[src/rtl/wb_macro_mux.sv]
// rtl/wb_macro_mux.sv - Wishbone host-to-macro fabric mux with bounded response time.
// Optional status register (timeout statistics) enabled by WB_MUX_STATUS_EN.
module wb_macro_mux #(
    parameter int          N_MACROS = 4,
    parameter logic [31:0] BASE_ADR = 32'h3000_0000,
    parameter int          SEL_LSB  = 16,
    parameter int          TIMEOUT  = 255,
    parameter logic [31:0] ERR_DATA = 32'hDEAD_BEEF
) (
    input  logic                   wb_clk_i,
    input  logic                   wb_rst_i,
    input  logic                   wbs_stb_i,
    input  logic                   wbs_cyc_i,
    input  logic                   wbs_we_i,
    input  logic [3:0]             wbs_sel_i,
    input  logic [31:0]            wbs_dat_i,
    input  logic [31:0]            wbs_adr_i,
    output logic                   wbs_ack_o,
    output logic [31:0]            wbs_dat_o,
    output logic [N_MACROS-1:0]    m_cyc_o,
    output logic [N_MACROS-1:0]    m_stb_o,
    output logic                   m_we_o,
    output logic [3:0]             m_sel_o,
    output logic [31:0]            m_dat_o,
    output logic [31:0]            m_adr_o,
    input  logic [N_MACROS-1:0]    m_ack_i,
    input  logic [32*N_MACROS-1:0] m_dat_i
);

    typedef enum logic [1:0] {
        S_IDLE,
        S_WAIT,
        S_RESP
    } state_t;

    localparam logic [15:0] TO_LAST = 16'(TIMEOUT - 1);

    state_t              state_q;
    logic [15:0]         cnt_q;
    logic [1:0]          idx_q;
    logic                ack_q;
    logic [31:0]         rdat_q;
    logic [N_MACROS-1:0] strb_q;
    logic                we_q;
    logic [3:0]          sel_q;
    logic [31:0]         wdat_q;
    logic [31:0]         adr_q;

    logic                req;
    logic                region_hit;
    logic                macro_hit;
    logic [1:0]          req_idx;
    logic [N_MACROS-1:0] req_onehot;
    logic                sel_ack;
    logic [31:0]         sel_dat;

    assign req        = wbs_cyc_i & wbs_stb_i & ~ack_q;
    assign req_idx    = wbs_adr_i[SEL_LSB+1:SEL_LSB];
    assign region_hit = (wbs_adr_i[31:24] == BASE_ADR[31:24]);
    assign macro_hit  = region_hit && ({30'd0, req_idx} < 32'(N_MACROS));

    // Only the selected port's ack/data matter; strays on other ports never reach the FSM.
    always_comb begin
        sel_ack    = 1'b0;
        sel_dat    = '0;
        req_onehot = '0;
        for (int k = 0; k < N_MACROS; k++) begin
            if (idx_q == 2'(k)) begin
                sel_ack = m_ack_i[k];
                sel_dat = m_dat_i[32*k +: 32];
            end
            if (req_idx == 2'(k)) begin
                req_onehot[k] = 1'b1;
            end
        end
    end

`ifdef WB_MUX_STATUS_EN
    logic [15:0] to_cnt_q;
    logic        to_valid_q;
    logic [1:0]  to_idx_q;
    logic        status_hit;
    logic [31:0] status_word;

    assign status_hit  = region_hit && (wbs_adr_i[23:20] == 4'hF);
    assign status_word = {to_cnt_q, 12'h0, to_valid_q, 1'b0, to_idx_q};
`endif

    always_ff @(posedge wb_clk_i) begin
        if (wb_rst_i) begin
            state_q <= S_IDLE;
            cnt_q   <= '0;
            idx_q   <= '0;
            ack_q   <= 1'b0;
            rdat_q  <= '0;
            strb_q  <= '0;
            we_q    <= 1'b0;
            sel_q   <= '0;
            wdat_q  <= '0;
            adr_q   <= '0;
`ifdef WB_MUX_STATUS_EN
            to_cnt_q   <= '0;
            to_valid_q <= 1'b0;
            to_idx_q   <= '0;
`endif
        end else begin
            case (state_q)
                S_IDLE: begin
                    if (req) begin
`ifdef WB_MUX_STATUS_EN
                        if (status_hit) begin
                            rdat_q  <= status_word;
                            ack_q   <= 1'b1;
                            state_q <= S_RESP;
                            if (wbs_we_i) begin
                                to_cnt_q   <= '0;
                                to_valid_q <= 1'b0;
                            end
                        end else
`endif
                        if (macro_hit) begin
                            idx_q   <= req_idx;
                            we_q    <= wbs_we_i;
                            sel_q   <= wbs_sel_i;
                            wdat_q  <= wbs_dat_i;
                            adr_q   <= wbs_adr_i;
                            strb_q  <= req_onehot;
                            cnt_q   <= '0;
                            state_q <= S_WAIT;
                        end else begin
                            rdat_q  <= ERR_DATA;
                            ack_q   <= 1'b1;
                            state_q <= S_RESP;
                        end
                    end
                end
                S_WAIT: begin
                    // Host abandoning the cycle takes precedence: it is no longer listening.
                    if (!wbs_cyc_i) begin
                        strb_q  <= '0;
                        state_q <= S_IDLE;
                    end else if (sel_ack) begin
                        rdat_q  <= sel_dat;
                        strb_q  <= '0;
                        ack_q   <= 1'b1;
                        state_q <= S_RESP;
                    end else if (cnt_q == TO_LAST) begin
                        rdat_q  <= ERR_DATA;
                        strb_q  <= '0;
                        ack_q   <= 1'b1;
                        state_q <= S_RESP;
`ifdef WB_MUX_STATUS_EN
                        to_valid_q <= 1'b1;
                        to_idx_q   <= idx_q;
                        if (to_cnt_q != 16'hFFFF) begin
                            to_cnt_q <= to_cnt_q + 16'd1;
                        end
`endif
                    end else begin
                        cnt_q <= cnt_q + 16'd1;
                    end
                end
                S_RESP: begin
                    ack_q   <= 1'b0;
                    state_q <= S_IDLE;
                end
                default: begin
                    state_q <= S_IDLE;
                end
            endcase
        end
    end

    assign wbs_ack_o = ack_q;
    assign wbs_dat_o = rdat_q;
    assign m_cyc_o   = strb_q;
    assign m_stb_o   = strb_q;
    assign m_we_o    = we_q;
    assign m_sel_o   = sel_q;
    assign m_dat_o   = wdat_q;
    assign m_adr_o   = adr_q;

endmodule

[config.mk]
export PLATFORM = asap7
export DESIGN_NAME = wb_macro_mux
export DESIGN_NICKNAME = d
export VERILOG_FILES = /design/src/rtl/wb_macro_mux.sv
export SDC_FILE = /design/constraint.sdc
export NUM_CORES = 1
export LEC_CHECK = 0
export ABC_AREA = 1
export BUFFER_PORTS_ARGS = -buffer_cell BUFx2_ASAP7_75t_R
export CAP_MARGIN = 30
export CORE_ASPECT_RATIO = 0.8
export CORE_UTILIZATION = 32
export CORNER = BC
export CTS_CLUSTER_DIAMETER = 25
export DETAILED_ROUTE_END_ITERATION = 16
export GPL_TIMING_DRIVEN = 0
export PLACE_DENSITY = 0.57
export SYNTH_ARGS = -nofsm -noshare
export SYNTH_HDL_FRONTEND = slang
export SYNTH_SLANG_ARGS = --single-unit
[constraint.sdc]
# times in ps, capacitances in fF
create_clock -name wb_clk_i -period 400 [get_ports wb_clk_i]
set_input_delay 0 -clock wb_clk_i [delete_from_list [all_inputs] [get_ports wb_clk_i]]
set_output_delay 0 -clock wb_clk_i [all_outputs]
set_load 5 [all_outputs]
======== Word level (Yosys, flattened, before mapping) ========
Cells that the tools add are included.
storage, ports and cells
  flip-flop bits (word level) ............. 126
  bits of input ports ..................... 205
  output and inout port bits .............. 110
  logic and storage cells ................. 85
cells by class
  add/subtract/negate cells ............... 1
  eq/ne operators ......................... 18
  muxes and demuxes ....................... 42
  bitwise logic cells ..................... 3
  reduce and logical (&&, ||, !) cells .... 11
operator list
  operator               count
  $mux 32                9
  $mux 16                5
  $pmux 32 s2            1
  $pmux 16 s2            1
  $mux 4                 5
  $add 16x1->16 const B  1
  $eq 16x8->1 const B    1
  $mux 1                 13
  $ne 2x2->1 const B     6
  $eq 2x2->1 const B     5
  $mux 2                 5
  $reduce_and 5->1       2
  $eq 8x6->1 const B     1
  $pmux 4 s2             1
  $eq 2x1->1 const B     3
  $logic_not 2->1        3
  $reduce_and 6->1       1
  $ne 4x4->1 const B     1
  $pmux 2 s2             1
  $reduce_and 4->1       1
  $ne 3x3->1 const B     1
  $pmux 1 s3             1
  $reduce_and 3->1       1
  $reduce_bool 3->1      1
  other kinds (4)        5

======== Logic depth before layout (Yosys ltp) ========
Gate-level depths: netlist of the first run.
  depth in word-level cells ............... 8
  depth in mapped cells ................... 12

======== Worst setup path after synthesis of the first run ========
OpenSTA, ideal clock, no wires.
  path type ............................... register to register
  start point ............................. reg m_adr_o[17] (netlist name)
  end point ............................... reg rdat_q[25] (netlist: wbs_dat_o[25])
  setup time .............................. 15.4 ps
  data arrival time ....................... 205.9 ps
  slack ................................... 178.7 ps
  cell stages (with the launch flop) ...... 12
  cell sequence ........................... DFFHQNx1 > INVx4 > NAND2x1 > NOR2x1 > NOR2x1 > NAND2x2 > NOR2x2 > NAND2x2 > NAND2x2 > BUFx6f > AND2x2 > NOR2x2
RTL lines
  item                  line  source
  to (signal assigned)  143   rdat_q <= sel_dat;
  to (decl)             42    logic [31:0] rdat_q;

==> flow_summary.ini, run 1 <==
[floorplan]
die_h_microns = 18.36
start_util = 0.3236
die_w_microns = 22.44
core_sq_um = 330.7
die_area_sq_um = 412.0
fp-row-count = 60
pin_count = 315

[clock_tree]
cts-root-buf = BUFx4
cts_tree = built
clk_path_buf_depth = 2
path_clk_slew_ps = 12
cts.repair.resized = 0
clkSinkCount = 124
cts_htree_levels = 4
clk_latency_ps = 66
cts_buffers = 17

[routing]
vias = 10590
firstDrtPassIters = 4
wl_m3_mm = 1.522
first_iter_violations = 101
detail-route-antenna-nets = 0
wl_per_cell_microns = 1.910
wl_m4_microns = 282
via_per_inst = 6.024
finalWirelength_mm = 3.357
m2_length_mm = 1.302
post-route-drc-count = 0

[timing]
tns_ps = 0
period_share = 0.6654
finalSetupViolations = 0
fmax_mhz = 3757
slew_headroom = 0.8000
rsz0062_at_grt = false
hold_viol_final = 0
finalClockSkew_ps = 8.801
setup_slack_ps = 133.8
report.final.slew_viol_count = 0
period_minus_slack_ps = 266.2
max_slew.worst_pin.slew_ps = 64.01

[synth]
yosys_warnings = 1
synthDistinctLibCells = 30
synth_seq_cells = 124
synthesis.instances = 898
syn_nets = 1103
seq_area_frac_synth = 0.3379
netlist_area_sq_um = 107.0
syn_area_per_cell_sq_um = 0.1192

[setup_path]
crit_top_cell = BUFx2
crit_slowest_cell = DFFHQNx1
cp_data_required_time_ps = 455
reg2regPathDepth = 14
crit_chain = INVx4, NAND2x1, NOR2x1, NOR2x1, BUFx2, NAND2x2, NAND2x2, INVx4, BUFx4f, NAND2x1, BUFx2, OAI21x1, BUFx2, NOR2x2
worstPathMaxFanout = 10
critPathMaxStageDelay_ps = 56
timing.setup.critical_path_class = reg2reg
endpoint_kind = register
cp-start-kind = register
crit_arrival_ps = 321
rrSetupSlack_ps = 134

[global_route]
grt-ovfl-total = 0
grt_start_max_net_pins = 17
grt_use_total = 0.09642
grt_pass1_wl_mm = 5.009
grt_pass1_vias = 9897

[power_and_ir_drop]
ir_worst_vdd_mv = 4.248
p_leak_nw = 113.0
total_power_mw = 1.534
p_per_area_mw_per_mm2 = 9102

[layout]
fin_cells = 1758
n_antenna_cell = 0
syn2layout_area_growth_pct = 57.47
final_core_util = 0.5096
drive_above_1_share = 0.6270
nets = 1831

[min_path]
min_delay_path_depth = 9
hp-class = in2reg

[placed_design]
pre_cts_ws_ps = 157.0
hpwl_mm = 2.531
dp_cells = 1331
gp_congestion = 0.5573
port_buffers = 313

[flow_run]
maxCapViolations = 0

[outcome]
run_status = complete, no violations
==> final cells by class <==
cell class	instances	area (sq um)
fillers	1746	162.2
multi-input cells	568	59.33
repair buffers	709	51.69
flip-flops and latches	124	36.16
inverters	150	6.751
clock buffers	23	5.584
plain buffers	56	4.768
well taps	120	3.499
clock inverters	8	0.7290
==> cells by family (layout without fill, tap and decap cells) <==
group	after synthesis	after routing	synth area share
flops	124	124	0.3379
compound gates	284	284	0.2939
buf+inv	206	946	0.1076
xor+xnor	1	1	0.001499
simple gates	283	283	0.2590
==> metal layers <==
metal  GRT usage  vias up
M2        0.2142     5427
M6             0        0
M7             0        -
M5       0.04484        2
M4       0.03375      259
M3        0.1823      566
M1             -     4337
==> synth_stat cells, drive strengths merged <==
cell type / number / area, sq um
INV: 150 / 6.751
OA21: 131 / 13.37
DFFHQN: 124 / 36.16
NOR2: 84 / 9.040
NAND2: 83 / 7.552
AND2: 59 / 5.220
BUF: 56 / 4.768
OAI21: 52 / 6.065
AOI21: 43 / 5.016
AND3: 34 / 2.974
AO22: 24 / 3.149
AO21: 19 / 1.662
AOI22: 9 / 1.312
NAND3: 8 / 1.283
OR3: 8 / 0.6998
OAI22: 6 / 0.8748
NOR3: 4 / 0.6415
AND4: 2 / 0.2041
OR4: 1 / 0.1021
XOR2: 1 / 0.1604
==> placed cells by master, fill, tap and decap left out, types with 9 or more instances in the layout <==
cell type  count
INVx1        144
AOI22x1        9
OA21x2       131
AND2x2        58
NAND2x1       78
AND3x1        34
BUFx2        751
AO21x1        19
AOI21x1       43
BUFx10        16
NOR2x1        55
OAI21x1       52
AO22x1        24
DFFHQNx1     124
NOR2x2        29
==> flip-flops by register name, summed over array words and instances (netlist names) <==
| signal | count |
|---|---|
| state_q | 2 |
| idx_q | 1 |
| m_dat_o | 32 |
| m_cyc_o | 4 |
| wbs_dat_o | 32 |
| cnt_q | 16 |
| m_adr_o | 31 |
| m_we_o | 1 |
| wbs_ack_o | 1 |
| m_sel_o | 4 |
==> stage by stage <==
step	hold slack, ps	area, sq um
floorplan	15.55	107.0
global placement	24.89	133.3
detailed placement	25.33	133.3
CTS	-25.83	159.7
global route	0.2780	168.5
finish	1.777	168.5
==> worst max-delay path: cells and delay by family, from the launching register on <==
kind,cells,cell delay [ps]
buffers and inverters,6,100
AO/OA/AOI/OAI,1,6
flip-flops,1,56
AND/OR/NAND/NOR,7,88
==> final timing paths <==
path,start,to
max,m_adr_o[17],wbs_dat_o[15]
min,m_dat_i[7],wbs_dat_o[7]
max reg2reg,m_adr_o[17],wbs_dat_o[15]
min reg2reg,cnt_q[7],cnt_q[7]
==> timing repair <==
item                      in CTS  in global routing
setup buffers                  0                  0
hold endpoints to repair     114                 32
hold buffers                 275                121
==> where the power goes <==
| group | total (mW) | switching, mW | internal, mW |
|---|---|---|---|
| sequential | 0.515 | 0.0123 | 0.503 |
| combinational | 0.379 | 0.185 | 0.194 |
| clock | 0.639 | 0.223 | 0.417 |
Note: power is estimated with default switching activity, not from simulation.
==> run 2, diff against run 1 <==
- ABC_AREA: 1 -> 0
- clock period: 400 -> 270 ps (I/O delays scaled with it)
==> run 2 against run 1 <==
  * Register-to-register slack worse by 120 ps
  * Clock skew is 2.0 ps lower
  * Core utilization hardly changed
  * Routed wire length is 2.7% lower
  * Worst hold slack worse by 0.99 ps
  * Largest power group unchanged
  * Sequential power is 40% higher
  * Sequential cell count stayed put
  * Cell count is 7.2% lower
  * Critical path depth is 3 lower
  * Setup slack worse by 120 ps
  * Non-clock buffer count is 54 lower
  * Sequential share of layout area is 1.5 points higher
==> flow_summary.ini, run 2 <==
[synth]
synth_seq_cells = 124
synthesis.instances = 841
synthArstFlopShare = 0
syn_area_per_cell_sq_um = 0.1186
synth_top_area_frac = 0.3625
yosys.area.top_type = DFFHQNx1
synth_commonest_cells = 137 x INVx1, 124 x DFFHQNx1, 103 x OA211x2
yosysMostFrequentCell = INVx1
synth_flop_cell = DFFHQNx1
seq_area_frac_synth = 0.3625
syn_nets = 1046
netlist_area_sq_um = 99.76
yosys_warnings = 1
ys_top_cells_by_area = DFFHQNx1 36%, OA211x2 12%, NAND2x1 8.4%, INVx1 6.0%, AO21x1 5.5%
synthDistinctLibCells = 30

[timing]
tns_ps = 0
report.final.slew_viol_count = 0
fmax_mhz = 3833
slew_headroom = 0.8356
max_slew.worst_pin.slew_ps = 52.60
hold_viol_final = 0
period_share = 0.9662
finalSetupViolations = 0
rsz0062_at_grt = false
period_minus_slack_ps = 260.9
finalClockSkew_ps = 6.833

[routing]
via_per_inst = 6.222
wl_per_cell_microns = 2.004
first_iter_violations = 125
vias = 10150
post-route-drc-count = 0
detail-route-antenna-nets = 0
finalWirelength_mm = 3.268
firstDrtPassIters = 4

[setup_path]
timing.setup.critical_path_class = reg2reg
crit_arrival_ps = 317
cp-start-kind = register
cp_data_required_time_ps = 327
worstPathMaxFanout = 10
endpoint_kind = register

[placed_design]
port_buffers = 313
gp_congestion = 0.5637
dpl_cell_area_sq_um = 126.0
hpwl_mm = 2.284

[outcome]
run_status = complete, no violations

[global_route]
grt_pass1_wl_mm = 4.792
grt_pass1_vias = 9575
grt-ovfl-total = 0
grt_use_total = 0.09542
grt_start_max_net_pins = 17

[floorplan]
die_w_microns = 21.74
start_util = 0.3232
pin_count = 315
fp-row-count = 58
die_area_sq_um = 386.8
die_h_microns = 17.79
core_sq_um = 308.7

[clock_tree]
cts_buffers = 17
cts-root-buf = BUFx4
path_clk_slew_ps = 12
cts_setup_buffers = 0
clk_path_buf_depth = 2
cts_tree = built
cts_htree_levels = 4
clkSinkCount = 124
clk_latency_ps = 65

[power_and_ir_drop]
ir_worst_vdd_mv = 6.303
p_leak_nw = 108.4
p_per_area_mw_per_mm2 = 12260

[layout]
seqCellArea_sq_um = 36.16
nets = 1707
fin_area_sq_um = 157.2
mostFrequentLayoutCells = 689 x BUFx2, 137 x INVx1, 124 x DFFHQNx1
layout.cells.most_common = BUFx2
drive_above_1_share = 0.6442
num-fill-cells = 1608
multi_input_area_sq_um = 50.84
syn2layout_area_growth_pct = 57.59
n_antenna_cell = 0

[min_path]
hp-class = in2reg

[flow_run]
maxCapViolations = 0
## run 2: layout make-up
type                    count  share of cell area
plain buffers              69             0.04313
clock buffers              21             0.02996
clock inverters            11             0.01614
inverters                 137             0.03812
multi-input cells         511              0.3234
flip-flops and latches    124              0.2300
well taps                 116             0.02152
repair buffers            642              0.2977
## run 2: final timing paths
kind | start | to | slack [ps] | depth (start not counted)
setup / recovery | m_adr_o[17] | wbs_dat_o[22] | 9 | 11
setup reg to reg | m_adr_o[17] | wbs_dat_o[22] | 9 | 11
hold reg to reg | cnt_q[6] | cnt_q[6] | 36 | 1
hold / removal | m_dat_i[56] | wbs_dat_o[24] | 0.8 | 7
## run 2: cell families (layout without fill, tap and decap cells)
kind of cell / after synthesis / after routing / share of synthesized area
AND/OR/NAND/NOR: 279 / 279 / 0.2537
AO/OA/AOI/OAI: 232 / 232 / 0.2559
buffers and inverters: 206 / 880 / 0.1279
flip-flops: 124 / 124 / 0.3625
## run 2: worst max-delay path, stage by stage, from the launching register on
cell and delay, ps:
DFFHQNx1 46, BUFx2 28, BUFx3 24, BUFx2 27
NAND2x1 8, BUFx2 13, OA211x2 24, BUFx2 14
OR5x1 31, BUFx2 15, NAND2x1 8, BUFx2 13
## run 2: power by group
part           total, mW  internal, mW  switching [mW]  leakage [nW]
Clock              0.901         0.536           0.365          5.64
Combinational      0.306         0.184           0.122          82.4
Sequential         0.719         0.712         0.00740          20.4
Total               1.93          1.43           0.495           108
## run 2: routing by layer
layer / track usage / wire length [microns] / vias to the layer above
M6: 0 / 0 / 0
M1: - / - / 4125
M2: 0.2240 / 1300 / 5191
M3: 0.1703 / 1443 / 684
M5: 0.02913 / 126 / 4
M4: 0.04721 / 396 / 144
M7: 0 / 0 / -
## run 2: metrics by stage
step / total power, mW / cells / util / worst slack (ps) / hold slack, ps
after global placement: 0.9661 / 1270 / 0.4081 / 34.12 / 22.46
after detailed placement: 0.9665 / 1270 / 0.4081 / 34.58 / 22.51
after CTS: 1.915 / 1563 / 0.4932 / 6.873 / -12.40
after floorplan: 0.8703 / 841 / - / 52.83 / 9.551
final: 1.927 / 1631 / 0.5093 / 9.114 / 0.7849
after global routing: 1.972 / 1631 / 0.5093 / 2.648 / -0.3193
## run 2: what timing repair did
action	4_1_cts	5_1_grt
hold endpoints to repair	108	60
setup endpoints to repair	0	2
gates resized for setup	0	1
hold buffers	261	68
==> run 3, diff against run 2 <==
- BUFFER_PORTS_ARGS: -buffer_cell BUFx2_ASAP7_75t_R -> -buffer_cell BUFx4_ASAP7_75t_R
- SLEW_MARGIN: not set -> 20
- clock period: 270 -> 250 ps (I/O delays scaled with it)
==> run 3 against run 2 <==
  * Clock skew grew 0.95 ps
  * Clock power is 5.8% higher
  * Total power is 9.5% higher
  * Sequential cell count unchanged
  * First-iteration DRC count rose by 52%
  * Global-route usage is 0.31 points higher
  * Cell count shrank 0.98%
  * Non-clock buffer count shrank 16
==> flow_summary.ini, run 3 (same netlist as run 2, synthesis figures left out) <==
[routing]
via_per_inst = 6.238
firstDrtPassIters = 3
m2_length_mm = 1.297
detail-route-antenna-nets = 0
wl_m4_microns = 452
vias = 10080
first_iter_violations = 190
wl_m3_mm = 1.374
finalWirelength_mm = 3.252
wl_per_cell_microns = 2.014
post-route-drc-count = 0

[global_route]
grt_pass1_wl_mm = 4.912
grt-ovfl-total = 0
grt_use_total = 0.09851
grt_start_max_net_pins = 17
grt_pass1_vias = 9553

[timing]
slew_headroom = 0.8402
rsz0062_at_grt = false
report.final.slew_viol_count = 0
hold_viol_final = 0
tns_ps = 0
finalSetupViolations = 0
finalClockSkew_ps = 7.787
fmax_mhz = 4109
period_minus_slack_ps = 243.4
max_slew.worst_pin.slew_ps = 51.14
setup_slack_ps = 6.640
period_share = 0.9734

[clock_tree]
clkSinkCount = 124
cts_tree = built
cts-root-buf = BUFx4
path_clk_slew_ps = 13
cts_htree_levels = 4
cts_buffers = 17
clk_latency_ps = 66
clk_path_buf_depth = 2

[placed_design]
gp_congestion = 0.5694
hpwl_mm = 2.350
pre_cts_ws_ps = 13.08
port_buffers = 313
dp_cells = 1270
dpl_cell_area_sq_um = 135.1

[setup_path]
worstPathMaxFanout = 10
critPathBufInv = 2
endpoint_kind = register
path_delay_family = simple AND/OR/NAND/NOR gates
crit_chain = AND2x2, AND5x1, NAND3x1, AO31x2, BUFx2, OR5x1, NAND2x1, BUFx2
cp-start-kind = register
rrSetupSlack_ps = 7
crit_slowest_cell = DFFHQNx1
crit_top_cell = BUFx2
critPathMaxStageDelay_ps = 53
cp_data_required_time_ps = 306
timing.setup.critical_path_class = reg2reg
crit_arrival_ps = 300

[floorplan]
die_area_sq_um = 386.8
start_util = 0.3232
core_sq_um = 308.7
fp-row-count = 58
die_h_microns = 17.79
die_w_microns = 21.74
pin_count = 315

[layout]
final_core_util = 0.5334
num-fill-cells = 1558
fin_area_sq_um = 164.7
n_antenna_cell = 0
multi_input_area_sq_um = 50.86
drive_above_1_share = 0.6424
seqCellArea_sq_um = 36.17
fin_cells = 1615
nets = 1691
layout.cells.most_common = BUFx2
mostFrequentLayoutCells = 359 x BUFx2, 314 x BUFx4, 136 x INVx1
syn2layout_area_growth_pct = 65.05

[power_and_ir_drop]
pwr-share-comb = 0.180
ir_worst_vdd_mv = 5.429
switching_share = 0.2446
p_seq_frac = 0.368
power.switching_mw = 0.5161
clockPowerShare = 0.452
p_leak_nw = 117.9
p_per_area_mw_per_mm2 = 12820
intPower_mw = 1.594

[flow_run]
maxCapViolations = 0

[min_path]
hp-class = in2reg

[outcome]
run_status = complete, no violations
-- run 3: cell count changes in the layout (fill, tap and decap cells not counted) --
cell | before | now
DFFHQNx1 | 124 | 123
BUFx3 | 10 | 12
OR4x2 | 0 | 1
DFFHQNx2 | 0 | 1
INVx1 | 137 | 136
OR4x1 | 7 | 6
INVx8 | 1 | 0
INVx2 | 0 | 1
INVx3 | 1 | 2
BUFx2 | 689 | 359
CKINVDCx6p67 | 2 | 0
BUFx4 | 1 | 314
INVx6 | 2 | 3
-- run 3: worst paths after layout --
| check | cells after the start | start | endpoint |
|---|---|---|---|
| setup / recovery | 8 | cnt_q[12] | wbs_dat_o[24] |
| setup reg to reg | 8 | cnt_q[12] | wbs_dat_o[24] |
| hold / removal | 5 | m_dat_i[95] | wbs_dat_o[31] |
| hold reg to reg | 1 | cnt_q[6] | cnt_q[6] |
-- run 3: cell type report --
type                    count  area share
repair buffers            626      0.3327
inverters                 137     0.03648
flip-flops and latches    124      0.2197
clock buffers              22     0.02904
plain buffers              69     0.04126
multi-input cells         511      0.3089
well taps                 116     0.02054
clock inverters            10     0.01142
-- run 3: timing repair --
action                     CTS  global route
gates resized for setup      0             5
setup buffers                0             1
setup endpoints to repair    0             5
hold endpoints to repair    84            45
hold buffers               261            51
-- run 3: per-layer routing --
| layer | share of wire | global-route usage | up-vias |
|---|---|---|---|
| M7 | 0 | 0 | - |
| M6 | 0.00031 | 0 | 0 |
| M5 | 0.039 | 0.03383 | 2 |
| M4 | 0.14 | 0.05864 | 149 |
| M3 | 0.42 | 0.1698 | 709 |
| M2 | 0.40 | 0.2260 | 5122 |
| M1 | - | - | 4093 |
-- run 3: metrics by stage --
stage / hold slack [ps] / power [mW]
after CTS: -5.691 / 2.103
after global routing: 0.6155 / 2.162
after floorplan: 9.551 / 0.9399
after global placement: 27.87 / 1.095
final: 1.452 / 2.110
after detailed placement: 27.99 / 1.095
-- run 3: tightest hold or removal path, cell delays in order --
cell and delay (ps):
BUFx4 14, AO21x1 13, OA21x2 15, OR3x1 10, OA211x2 16
-- run 3: power by group through the flow --
stage,sequential [mW],combinational (mW),clock (mW)
global route,0.777,0.395,0.990
CTS,0.778,0.361,0.964
detailed placement,0.801,0.294,0
global placement,0.801,0.293,0
finish,0.778,0.379,0.953
floorplan,0.800,0.140,0
